==> config.mk <==
export PLATFORM = asap7
export DESIGN_NAME = display_source_mux_flat
export DESIGN_NICKNAME = d
export VERILOG_FILES = /design/src/rtl/display_source_mux_if.sv /design/src/rtl/display_source_mux.sv /design/src/flat_wrapper.sv
export SDC_FILE = /design/constraint.sdc
export NUM_CORES = 1
export LEC_CHECK = 0
export ABC_CLOCK_PERIOD_IN_PS = 870
export BUFFER_PORTS_ARGS = -buffer_cell BUFx4_ASAP7_75t_R
export CAP_MARGIN = 20
export CORE_UTILIZATION = 40
export CORNER = TC
export CTS_CLUSTER_SIZE = 20
export DETAILED_ROUTE_END_ITERATION = 6
export PLACE_DENSITY = 0.66
export SYNTH_ARGS = -nofsm -noshare
export SYNTH_HDL_FRONTEND = slang
export SYNTH_SLANG_ARGS = --single-unit
==> constraint.sdc <==
# times in ps, capacitances in fF
create_clock -name clk -period 870 [get_ports clk]
set_input_delay 43.5 -clock clk [delete_from_list [all_inputs] [get_ports clk]]
set_output_delay 43.5 -clock clk [all_outputs]
set_load 5 [all_outputs]
==> src/rtl/display_source_mux_if.sv <==
// Bus bundle for display_source_mux: controller requests, channel inputs and
// the registered display outputs. The master side drives the controls and
// channel data. The slave side is the mux itself.
interface display_source_mux_if #(
  parameter int DATA_W = 4,
  parameter int NUM_CH = 4,
  parameter int SEL_W  = 2
);
  logic                     mode;
  logic                     hold;
  logic [SEL_W-1:0]         sel_in;
  logic [NUM_CH-1:0]        ch_enable;
  logic [NUM_CH*DATA_W-1:0] ch_data;
  logic [DATA_W-1:0]        data_out;
  logic [SEL_W-1:0]         cur_ch;
  logic                     switched;

  modport master (
    output mode, hold, sel_in, ch_enable, ch_data,
    input  data_out, cur_ch, switched
  );

  modport slave (
    input  mode, hold, sel_in, ch_enable, ch_data,
    output data_out, cur_ch, switched
  );
endinterface

==> src/rtl/display_source_mux.sv <==
// display_source_mux: registered N-channel selector feeding the digit display.
// It has three modes:
//   - Manual: the controller picks the channel.
//   - Auto-scan: the mux rotates through the enabled channels, with a dwell of
//     DWELL_CYCLES per channel.
//   - Hold: freezes the output, the channel and the dwell count.
// Optional build macro DISPLAY_MUX_BLANK_EN: when defined, data_out shows
// all-ones (the blank code) on each cycle where switched pulses.
module display_source_mux #(
  parameter int DATA_W       = 4,
  parameter int NUM_CH       = 4,
  parameter int SEL_W        = 2,
  parameter int DWELL_CYCLES = 1000
) (
  input  logic                 clk,
  input  logic                 rst_n,
  display_source_mux_if.slave  bus
);

  localparam int              CNT_W    = $clog2(DWELL_CYCLES);
  localparam logic [CNT_W-1:0] CNT_LAST = CNT_W'(DWELL_CYCLES - 1);

  typedef enum logic [1:0] {S_MANUAL, S_AUTO, S_FROZEN} state_t;

  state_t              state_q, state_d;
  logic [SEL_W-1:0]    cur_ch_q, cur_ch_d;
  logic [CNT_W-1:0]    cnt_q, cnt_d;
  logic [DATA_W-1:0]   data_q, data_d;
  logic                switched_q, switched_d;

  logic [SEL_W-1:0]    nxt_ch;
  logic                cur_en;
  logic                none_en;

  // Circular search for the first enabled channel after cur. The search
  // covers all channels and ends on cur itself, so a lone enabled channel
  // maps back to itself.
  function automatic logic [SEL_W-1:0] next_enabled(input logic [SEL_W-1:0] cur,
                                                    input logic [NUM_CH-1:0] en);
    logic [SEL_W-1:0] res;
    int               idx;
    res = cur;
    for (int k = NUM_CH; k >= 1; k--) begin
      idx = int'(cur) + k;
      if (idx >= NUM_CH) idx = idx - NUM_CH;
      if (|(en & (NUM_CH'(1) << idx))) res = SEL_W'(idx);
    end
    return res;
  endfunction

  // Pick the DATA_W-wide slice of the packed channel bus for channel idx.
  function automatic logic [DATA_W-1:0] chan_value(input logic [SEL_W-1:0] idx,
                                                   input logic [NUM_CH*DATA_W-1:0] data);
    return DATA_W'(data >> (int'(idx) * DATA_W));
  endfunction

  assign nxt_ch  = next_enabled(cur_ch_q, bus.ch_enable);
  assign cur_en  = |(bus.ch_enable & (NUM_CH'(1) << cur_ch_q));
  assign none_en = (bus.ch_enable == '0);

  // Next-state: hold beats auto, and auto beats manual. Frozen leaves everything as is.
  always_comb begin
    state_d    = state_q;
    cur_ch_d   = cur_ch_q;
    cnt_d      = cnt_q;
    data_d     = data_q;
    switched_d = 1'b0;
    if (bus.hold) begin
      state_d = S_FROZEN;
    end else if (bus.mode) begin
      state_d = S_AUTO;
      if (none_en) begin
        cnt_d = '0;
      end else if (!cur_en) begin
        // Current channel was disabled: move on now, without waiting for the dwell to expire.
        cur_ch_d = nxt_ch;
        cnt_d    = '0;
      end else if (state_q == S_MANUAL) begin
        // Fresh entry into scanning starts a full dwell on the current channel.
        cnt_d = '0;
      end else if (cnt_q == CNT_LAST) begin
        cnt_d    = '0;
        cur_ch_d = nxt_ch;
      end else begin
        cnt_d = cnt_q + CNT_W'(1);
      end
    end else begin
      state_d = S_MANUAL;
      cnt_d   = '0;
      if (32'(bus.sel_in) < NUM_CH) cur_ch_d = bus.sel_in;
    end

    if (!bus.hold) begin
      switched_d = (cur_ch_d != cur_ch_q);
      data_d     = (bus.mode && none_en) ? '0 : chan_value(cur_ch_d, bus.ch_data);
`ifdef DISPLAY_MUX_BLANK_EN
      if (switched_d) data_d = '1;
`endif
    end
  end

  // State, channel, dwell counter and all outputs are registered together.
  always_ff @(posedge clk or negedge rst_n) begin
    if (!rst_n) begin
      state_q    <= S_MANUAL;
      cur_ch_q   <= '0;
      cnt_q      <= '0;
      data_q     <= '0;
      switched_q <= 1'b0;
    end else begin
      state_q    <= state_d;
      cur_ch_q   <= cur_ch_d;
      cnt_q      <= cnt_d;
      data_q     <= data_d;
      switched_q <= switched_d;
    end
  end

  assign bus.data_out = data_q;
  assign bus.cur_ch   = cur_ch_q;
  assign bus.switched = switched_q;

endmodule

==> src/flat_wrapper.sv <==
// flat-port wrapper written by rule: the top's interface ports become plain ports
module display_source_mux_flat 
#(
  parameter int DATA_W       = 4,
  parameter int NUM_CH       = 4,
  parameter int SEL_W        = 2,
  parameter int DWELL_CYCLES = 1000
)
  (clk, rst_n, bus_mode, bus_hold, bus_sel_in, bus_ch_enable, bus_ch_data, bus_data_out, bus_cur_ch, bus_switched);
  display_source_mux_if #(.DATA_W(DATA_W), .NUM_CH(NUM_CH), .SEL_W(SEL_W)) bus_i ();
  input  logic clk;
  input  logic rst_n;
  input wire logic [$bits(bus_i.mode)-1:0] bus_mode;
  input wire logic [$bits(bus_i.hold)-1:0] bus_hold;
  input wire logic [$bits(bus_i.sel_in)-1:0] bus_sel_in;
  input wire logic [$bits(bus_i.ch_enable)-1:0] bus_ch_enable;
  input wire logic [$bits(bus_i.ch_data)-1:0] bus_ch_data;
  output wire logic [$bits(bus_i.data_out)-1:0] bus_data_out;
  output wire logic [$bits(bus_i.cur_ch)-1:0] bus_cur_ch;
  output wire logic [$bits(bus_i.switched)-1:0] bus_switched;
  assign bus_i.mode = bus_mode;
  assign bus_i.hold = bus_hold;
  assign bus_i.sel_in = bus_sel_in;
  assign bus_i.ch_enable = bus_ch_enable;
  assign bus_i.ch_data = bus_ch_data;
  assign bus_data_out = bus_i.data_out;
  assign bus_cur_ch = bus_i.cur_ch;
  assign bus_switched = bus_i.switched;
  display_source_mux #(.DATA_W(DATA_W), .NUM_CH(NUM_CH), .SEL_W(SEL_W), .DWELL_CYCLES(DWELL_CYCLES)) u_core (.clk(clk), .rst_n(rst_n), .bus(bus_i));
endmodule
# Word-level counts from Yosys, hierarchy flattened
# Index checks and enable logic that the tools add are counted.
[op_classes] n_mux=23 n_bitwise=5 eq_ne=2 n_reduce_logical=8 n_shift=6 n_lt_le_gt_ge=4 add_sub_neg=9
[op_table] operator="$ge 32x4->1 const B" count=4
[op_table] operator="$mux 32" count=4
[op_table] operator="$shl 1x32->4 const A" count=4
[op_table] operator="$sub 32x4->32 const B" count=4
[op_table] operator="$mux 10" count=5
[op_table] operator="$mux 2" count=11
[op_table] operator="$and 4x4->4" count=5
[op_table] operator="$reduce_or 4->1" count=5
[op_table] operator="$shr 16x4->4" count=1
[op_table] operator="$add 10x1->10 const B" count=1
[op_table] operator="$eq 10x10->1 const B" count=1
[op_table] operator="$add 2x2->3 const B" count=2
[op_table] operator="$add 2x3->4 const B" count=1
[op_table] operator="$logic_not 4->1" count=1
[op_table] operator="$mux 4" count=1
[op_table] operator="$shl 1x2->4 const A" count=1
[op_table] operator="$add 2x1->3 const B" count=1
[op_table] operator="$logic_not 2->1" count=1
[op_table] operator="$mux 1" count=2
[op_table] operator="$ne 2x2->1" count=1
[op_table] operator="$logic_and 1x1->1" count=1
[totals] reg_bits=19 input_bits=26

# Depth between registers and ports, before layout
# Gate-level depths: netlist (run 1).
[logic_depth] ltp_word=18 depth_mapped=10 depth_no_buf=8

# Least setup slack after synthesis (run 1)
# No wires, ideal clock.
[synth_timing] path_kind="register -> register" from="register u_core.cnt_q[2]" to="register u_core.data_q[0] (netlist: u_core.bus.data_out[0])" setup_time_ps=8.5 required_time_ps=861.5 setup_slack_ps=496.4 arrival_ps=365.1 path_stages_with_launch=10 cell_sequence="DFFASRHQNx1 -> OR2x2 -> OR5x1 -> OR3x1 -> AO221x2 -> AND3x1 -> OR3x1 -> BUFx6f -> OA211x2 -> AO222x2"
[synth_between] elab_chain_cells=9
[synth_rtl] item="start, declared" line="display_source_mux.sv:27" rtl="logic [CNT_W-1:0] cnt_q, cnt_d;"
[synth_rtl] item="start signal, assigned" line="display_source_mux.sv:113" rtl="cnt_q <= cnt_d;"
[synth_rtl] item="$eq 10x10->1" line="display_source_mux.sv:81" rtl="end else if (cnt_q == CNT_LAST) begin"
[synth_rtl] item="$mux 2" line="display_source_mux.sv:81"
[synth_rtl] item="$mux 2" line="display_source_mux.sv:78" rtl="end else if (state_q == S_MANUAL) begin"
[synth_rtl] item="$mux 2" line="display_source_mux.sv:74" rtl="end else if (!cur_en) begin"
[synth_rtl] item="$mux 2" line="display_source_mux.sv:72" rtl="if (none_en) begin"
[synth_rtl] item="$mux 2" line="display_source_mux.sv:70" rtl="end else if (bus.mode) begin"
[synth_rtl] item="$mux 2" line="display_source_mux.sv:68" rtl="if (bus.hold) begin"
[synth_rtl] item="named net u_core.cur_ch_d[1]" line="display_source_mux.sv:26" rtl="logic [SEL_W-1:0] cur_ch_q, cur_ch_d;"
[synth_rtl] item="$shr 16x4->4" line="display_source_mux.sv:54" rtl="return DATA_W'(data >> (int'(idx) * DATA_W));"
[synth_rtl] item="$mux 4" line="display_source_mux.sv:95" rtl="data_d = (bus.mode && none_en) ? '0 : chan_value(cur_ch_d, bus.ch_data);"
[synth_rtl] item="end signal, assigned" line="display_source_mux.sv:114" rtl="data_q <= data_d;"
[synth_rtl] item="end, declared" line="display_source_mux.sv:28" rtl="logic [DATA_W-1:0] data_q, data_d;"
# The timed path passes the listed nets, and every way through them passes these cells.
# A chain may end at the register's enable or synchronous reset.

# Worst setup path after layout (run 1)
[layout_timing] from="register u_core.cur_ch_q[1] (netlist: u_core.bus.cur_ch[1])" to="register u_core.data_q[3] (netlist: u_core.bus.data_out[3])"
[layout_between] elab_chain_cells=18 elab_cells_between_ends=43 cone_classes="add/sub (8); order compare (4); shift (6); mux (15); bitwise (5); reduce/logical (5)"
[layout_rtl] item="start, declared" line="display_source_mux.sv:26"
[layout_rtl] item="start signal, assigned" line="display_source_mux.sv:112" rtl="cur_ch_q <= cur_ch_d;"
[layout_rtl] item="$add 2x3->4" line="display_source_mux.sv:44" rtl="idx = int'(cur) + k;"
[layout_rtl] item="$sub 32x4->32 / $ge 32x4->1 (equally long branches)" line="display_source_mux.sv:45" rtl="if (idx >= NUM_CH) idx = idx - NUM_CH;"
[layout_rtl] item="$mux 32" line="display_source_mux.sv:45"
[layout_rtl] item="$shl 1x32->4" line="display_source_mux.sv:46" rtl="if (|(en & (NUM_CH'(1) << idx))) res = SEL_W'(idx);"
[layout_rtl] item="$and 4x4->4" line="display_source_mux.sv:46"
[layout_rtl] item="$reduce_or 4->1" line="display_source_mux.sv:46"
[layout_rtl] item="$mux 2 (4 in a row)" line="display_source_mux.sv:46"
[layout_rtl] item="$mux 2" line="display_source_mux.sv:81"
[layout_rtl] item="$mux 2" line="display_source_mux.sv:78"
[layout_rtl] item="$mux 2" line="display_source_mux.sv:74"
[layout_rtl] item="$mux 2" line="display_source_mux.sv:72"
[layout_rtl] item="$mux 2" line="display_source_mux.sv:70"
[layout_rtl] item="$mux 2 *" line="display_source_mux.sv:68"
[layout_rtl] item="$shr 16x4->4 *" line="display_source_mux.sv:54"
[layout_rtl] item="$mux 4 *" line="display_source_mux.sv:95"
# Mark *: on every way between the ends. The rest lies on a longest branch, timed or not.

==> metrics.txt, run 1 <==
Synthesis Warnings 1; Post-synth ARST share 100%; Layout area overhead 28.2%; core utilization of the finished layout 52.8%; cts repair resizes 0; number of synthesized register bits 19; library cell used as clock root buffer BUFx2; layout net count 217; maximum clock frequency 2570 MHz; non-filler instance count after layout 240; source of the worst register-to-register timing path u_core.bus.cur_ch[1]; maximum vdd ir drop 868 µV; Setup WS pre-CTS 487 ps; portion of the post-synthesis area used by sequential elements 38.1%; slew at the pin closest to its max-slew limit 92.0 ps; leading cell type in the layout, fill and taps excluded BUFx4; data required time of the critical path 914 ps; summed negative setup slack over all endpoints 0 ps; WS Path Type flop to flop; first-pass GRT wire length 653 µm; total via count after detailed routing 1492; net load switching power 0.0000491 W; leading cell types in the layout, fill and taps excluded 32 x BUFx4, 19 x DFFASRHQNx1, 19 x TIEHIx1, 15 x INVx1; number of clock sinks 19; TritonCTS clock tree built; relative contribution of the clock network to total power 14.4%; total power 0.000117 W; power share of the sequential group 28.0%; placed cell count 235; outcome complete, no violations; Crit path arrival time 434 ps; half-perimeter wire length of the detailed placement result 310 µm; crit path max fanout 8; Remaining Overflow, GRT 0; diodes inserted 0; most frequently used flop master after synthesis DFFASRHQNx1; overall die area 78.8 µm²; average vias per placed instance 6.22; worst min-delay path class input pin to flop; top area cells in the synthesized netlist DFFASRHQNx1 38%, AND2x2 6.0%, AO21x1 6.0%, AND3x1 4.6%, NAND2x1 4.6%; max-slew violations 0; endpoint type of the worst setup path flop; Starting Density 41.2%; Core Rows 25; Max clock buf depth 2; fraction of synthesized cell area taken by the top area cell type 38.1%; final worst-path cycle share 44.8%; register clock-pin slew on the reported worst setup and hold paths 35 ps; startpoint of the tightest hold check path bus_hold; post-synth cell types 31; clock network latency to the later pin of the worst-skew pair 47 ps; area of the mapped netlist 18.9 µm²; endpoints failing setup 0; top cell type by total area after synthesis DFFASRHQNx1; hold-critical path depth 1; maxcap violations 0; total routing usage reported by global routing 6.46%; Final Hold Fails 0; final setup skew 4.42 ps; final setup margin 480 ps; Wirelength per Cell 1.60 µm; DR DRC count 0; Inserted Clock Buffers 3; number of cells on the worst reg-to-reg path 8; pin count of the biggest net entering global routing 20; Power Dens Cells 4810 mW/mm²; via count of the first global-routing pass 1440; H-tree levels 1; synthesized netlist cell count 142; switching share of power 42.0%; IO Pins 33; combinational share of power 57.7%; crit path launch u_core.bus.cur_ch[1]; layout cell share with drive strength beyond 1 35.3%; Cell Int Power 0.0000677 W; worst-case headroom to the max-slew limit 71.3%; fin crit period 390 ps; area of the core 45.9 µm²; number of nets still failing antenna checks after routing 0; count of input and output buffers 32; die width 8.88 µm; leakage power 16.4 nW; final routed wirelength across all metal layers 383 µm; routability cong. 0.510; startpoint types flop; Post-CTS Setup Repair Bufs 0; Iter 0 DRT Violations 25; detailed-router iteration count before antenna repair 2; RSZ-0062 raised after global routing no; floorplan die height 8.88 µm; per-instance average area after synthesis 0.133 µm²
[path summary, 6_finish.rpt]
check | end | slack [ps]
setup / recovery | u_core.bus.data_out[3] | 480
hold / removal | u_core.state_q[1] | 10
setup reg to reg | u_core.bus.data_out[3] | 480
hold reg to reg | u_core.cnt_q[8] | 73
max in group asynchronous | u_core.bus.data_out[1] | 839
min in group asynchronous | u_core.state_q[1] | 12
[repair_timing]
action / 4_1_cts / 5_1_grt
hold buffers: 1 / 0
hold endpoints to repair: 19 / 0
endpoints found under the setup margin: 0 / 0
[per-layer routing]
metal | part of all wire, % | routed length, µm | up-vias | track usage (%)
M4 | 11 | 41 | 11 | 2.64
M7 | 0 | 0 | - | 0
M5 | 3.1 | 12 | 0 | 2.10
M3 | 50 | 190 | 99 | 12.9
M1 | - | - | 577 | -
M2 | 36 | 139 | 805 | 13.8
M6 | 0 | 0 | 0 | 0
[layout make-up]
type	instances	area, µm²
fillers	258	21.7
flip-flops and latches	19	7.20
multi-input cells	98	10.2
clock buffers	4	0.423
inverters	17	0.773
tie cells	19	0.831
well taps	50	1.46
repair buffers	33	3.34
[flip-flops by register name (all words and copies together) (netlist names)]
signal	flops
u_core.bus.cur_ch	2
u_core.cnt_q	10
u_core.state_q	2
u_core.bus.data_out	4
u_core.bus.switched	1
[cell families after synthesis]
kind of cell,Yosys count,share of synthesized area (%)
and+or+nand+nor,60,28.6
DFF,19,38.1
buffers and inverters,24,7.63
xor gates and xnor gates,2,1.69
AOI/OAI and AO/OA,36,23.8
other,1,0.231
[power by group through the flow]
stage / Clock (W) / Combinational, W / Sequential, W
2_1_floorplan: 0 / 0.0000580 / 0.0000300
3_3_place_gp: 0 / 0.0000660 / 0.0000333
3_5_place_dp: 0 / 0.0000673 / 0.0000334
4_1_cts: 0.0000172 / 0.0000675 / 0.0000327
5_1_grt: 0.0000178 / 0.0000703 / 0.0000331
6_report: 0.0000168 / 0.0000673 / 0.0000326
[metrics by stage]
step / hold WS (ps) / cell area (µm²)
floorplan: 22.3 / 19.7
global placement: 52.5 / 23.8
detailed placement: 53.0 / 23.8
CTS: 8.90 / 24.3
global route: 6.67 / 24.3
finish: 10.2 / 24.3
[worst max-delay path: stages (launching register included)]
cell	delay [ps]
DFFASRHQNx1	94
INVx2	33
AO21x1	30
AO221x1	38
AO221x2	44
AND3x1	20
OR3x1	35
OA211x2	47
AO222x2	43
[Yosys cell counts (all sizes together), types with 4 or more instances]
library cell and instances:
AO222 4, OR3 9, BUF 7, AND2 13
AO221 5, OAI21 4, NOR2 7, NAND2 10
INV 17, OR2 6, AO21 13, AND3 10
DFFASRHQN 19
No activity file was read; power rests on OpenSTA's default activity.
==> run 2: changes to the inputs <==
--- a/config.mk
+++ b/config.mk
@@ -5,7 +5,7 @@
 export SDC_FILE = /design/constraint.sdc
 export NUM_CORES = 1
 export LEC_CHECK = 0
-export ABC_CLOCK_PERIOD_IN_PS = 870
+export ABC_CLOCK_PERIOD_IN_PS = 378
 export BUFFER_PORTS_ARGS = -buffer_cell BUFx4_ASAP7_75t_R
 export CAP_MARGIN = 20
 export CORE_UTILIZATION = 40
==> constraint.sdc (replaced) <==
# times in ps, capacitances in fF
create_clock -name clk -period 378 [get_ports clk]
set_input_delay 18.9 -clock clk [delete_from_list [all_inputs] [get_ports clk]]
set_output_delay 18.9 -clock clk [all_outputs]
set_load 5 [all_outputs]
==> run 2 against run 1 <==
- combinational power rose to 2.6 times the previous value
- clock power rose by 130%
- flip-flop and latch count did not move
- total power rose by 150%
- sequential power rose by 120%
- non-clock buffer count rose by 12
- global-route usage fell by 0.14 points
- final cell count rose by 5.0%
- routed wire length did not move
- worst hold slack got worse by 5.0 ps
- critical path depth rose by 1
- maximum frequency rose by 5.1%
- critical path type unchanged
- largest power group unchanged
==> metrics.txt, run 2 (synthesized netlist as in run 1, its figures left out) <==
count of input and output buffers 32 (unchanged); number of clock sinks 19 (unchanged); Remaining Overflow, GRT 0 (unchanged); Setup WS pre-CTS 3.70 ps (was 487 ps); clock network latency to the later pin of the worst-skew pair 47 ps (about the same); library cell used as clock root buffer BUFx2 (unchanged); endpoint type of the worst setup path flop (unchanged); number of nets still failing antenna checks after routing 0 (unchanged); overall die area 78.8 µm² (unchanged); Wirelength per Cell 1.52 µm (was 1.60 µm); endpoints failing setup 0 (unchanged); maximum clock frequency 2700 MHz (was 2570 MHz); crit path launch u_core.cnt_q[1] (was u_core.bus.cur_ch[1]); leakage power 18.0 nW (was 16.4 nW); final worst-path cycle share 98.1% (was 44.8%); final routed wirelength across all metal layers 383 µm (unchanged); worst-case headroom to the max-slew limit 72.4% (was 71.3%); slew at the pin closest to its max-slew limit 88.2 ps (was 92.0 ps); Final Hold Fails 0 (unchanged); total power 0.000287 W (was 0.000117 W); register clock-pin slew on the reported worst setup and hold paths 36 ps (was 35 ps); maximum vdd ir drop 2370 µV (was 868 µV); source of the worst register-to-register timing path u_core.cnt_q[1] (was u_core.bus.cur_ch[1]); pin count of the biggest net entering global routing 20 (unchanged); total routing usage reported by global routing 6.32% (was 6.46%); Iter 0 DRT Violations 55 (was 25); first-pass GRT wire length 647 µm (was 653 µm); Power Dens Cells 11300 mW/mm² (was 4810 mW/mm²); placed cell count 239 (was 235); WS Path Type flop to flop (unchanged); Layout area overhead 33.9% (was 28.2%); TritonCTS clock tree built (unchanged); die width 8.88 µm (unchanged); IO Pins 33 (unchanged); H-tree levels 1 (unchanged); half-perimeter wire length of the detailed placement result 305 µm (was 310 µm); maxcap violations 0 (unchanged); Core Rows 25 (unchanged); startpoint types flop (unchanged); final setup margin 7.18 ps (was 480 ps); layout net count 229 (was 217); layout cell share with drive strength beyond 1 39.1% (was 35.3%); leading cell types in the layout, fill and taps excluded 32 x BUFx4, 19 x DFFASRHQNx1, 19 x TIEHIx1, 15 x INVx1 (unchanged); flip-flop count of the largest register after layout 10 (unchanged); average vias per placed instance 6.17 (was 6.22); Fill cells 274 (was 258); DR DRC count 0 (unchanged); fin crit period 371 ps (was 390 ps); leading cell type in the layout, fill and taps excluded BUFx4 (unchanged); routability cong. 0.511 (was 0.510); floorplan die height 8.88 µm (unchanged); outcome complete, no violations (unchanged); data required time of the critical path 413 ps (was 914 ps); final setup skew 4.88 ps (was 4.42 ps); area of the core 45.9 µm² (unchanged); worst min-delay path class input pin to flop (unchanged); Most flops, register u_core.cnt_q (unchanged); Crit path arrival time 406 ps (was 434 ps); Inserted Clock Buffers 3 (unchanged); cts repair resizes 0 (unchanged); summed negative setup slack over all endpoints 0 ps (unchanged); diodes inserted 0 (unchanged); detailed-router iteration count before antenna repair 4 (was 2); via count of the first global-routing pass 1510 (was 1440); total via count after detailed routing 1555 (was 1492); max-slew violations 0 (unchanged); post-route cell area 25.3 µm² (was 24.3 µm²); placement-stage cell area 24.1 µm² (was 23.8 µm²); startpoint of the tightest hold check path bus_hold (unchanged); Starting Density 41.2% (unchanged); crit path max fanout 4 (was 8); Max clock buf depth 2 (unchanged); non-filler instance count after layout 252 (was 240)
==> run 2: cell count changes in the layout (fill, tap and decap cells not counted) <==
cell,change
BUFx3,+9
BUFx6f,+1
BUFx2,+2
==> run 2: stage by stage <==
| stage | utilization (%) | hold slack [ps] |
|---|---|---|
| 2_1_floorplan | - | -2.26 |
| 3_3_place_gp | 52.5 | 28.2 |
| 3_5_place_dp | 52.5 | 28.5 |
| 4_1_cts | 54.1 | 4.42 |
| 5_1_grt | 55.2 | 3.42 |
| 6_report | 55.2 | 5.22 |
==> run 2: what timing repair did <==
| item | CTS | global route |
|---|---|---|
| hold buffers | 3 | 0 |
| cloned | 0 | 0 |
| endpoints found under the setup margin | 4 | 4 |
| setup buffers | 1 | 5 |
| pin swaps | 5 | 6 |
| endpoints found under the hold margin | 20 | 0 |
==> run 2: final timing paths <==
| path | end | slack, ps | cells after the start |
|---|---|---|---|
| hold / removal | u_core.state_q[1] | 5 | 2 |
| setup reg to reg | u_core.cnt_q[9] | 7 | 9 |
| setup / recovery | u_core.cnt_q[9] | 7 | 9 |
| hold reg to reg | u_core.cnt_q[1] | 73 | 2 |
| min in group asynchronous | u_core.state_q[0] | 11 | 3 |
| max in group asynchronous | u_core.bus.cur_ch[0] | 337 | 3 |
==> run 2: layer usage <==
layer / vias to the layer above / wire (µm) / global-route usage (%)
M4: 9 / 43 / 2.96
M5: 0 / 12 / 2.27
M7: - / 0 / 0
M6: 0 / 0 / 0
M1: 601 / - / -
M3: 96 / 195 / 12.9
M2: 849 / 132 / 12.6
==> run 2: power by group <==
group          total [W]  switching [W]  internal (W)
registers      0.0000733      0.0000110     0.0000624
clock network  0.0000384      0.0000191     0.0000193
logic           0.000175      0.0000854     0.0000894
==> run 2: cell type report <==
cell class	count	area (µm²)	share of cell area, %
clock buffers	4	0.423	1.67
inverters	17	0.773	3.05
multi-input cells	98	10.2	40.4
flip-flops and latches	19	7.20	28.4
well taps	50	1.46	5.75
tie cells	19	0.831	3.28
repair buffers	45	4.42	17.4
==> run 2: critical path, cell delays in order, from the launching register on <==
cell and delay, ps:
DFFASRHQNx1 68, BUFx3 24, BUFx3 18, OR3x1 37, OR2x4 39, OR3x1 40
OR3x1 42, OR3x1 37, XOR2x2 35, AND2x2 19
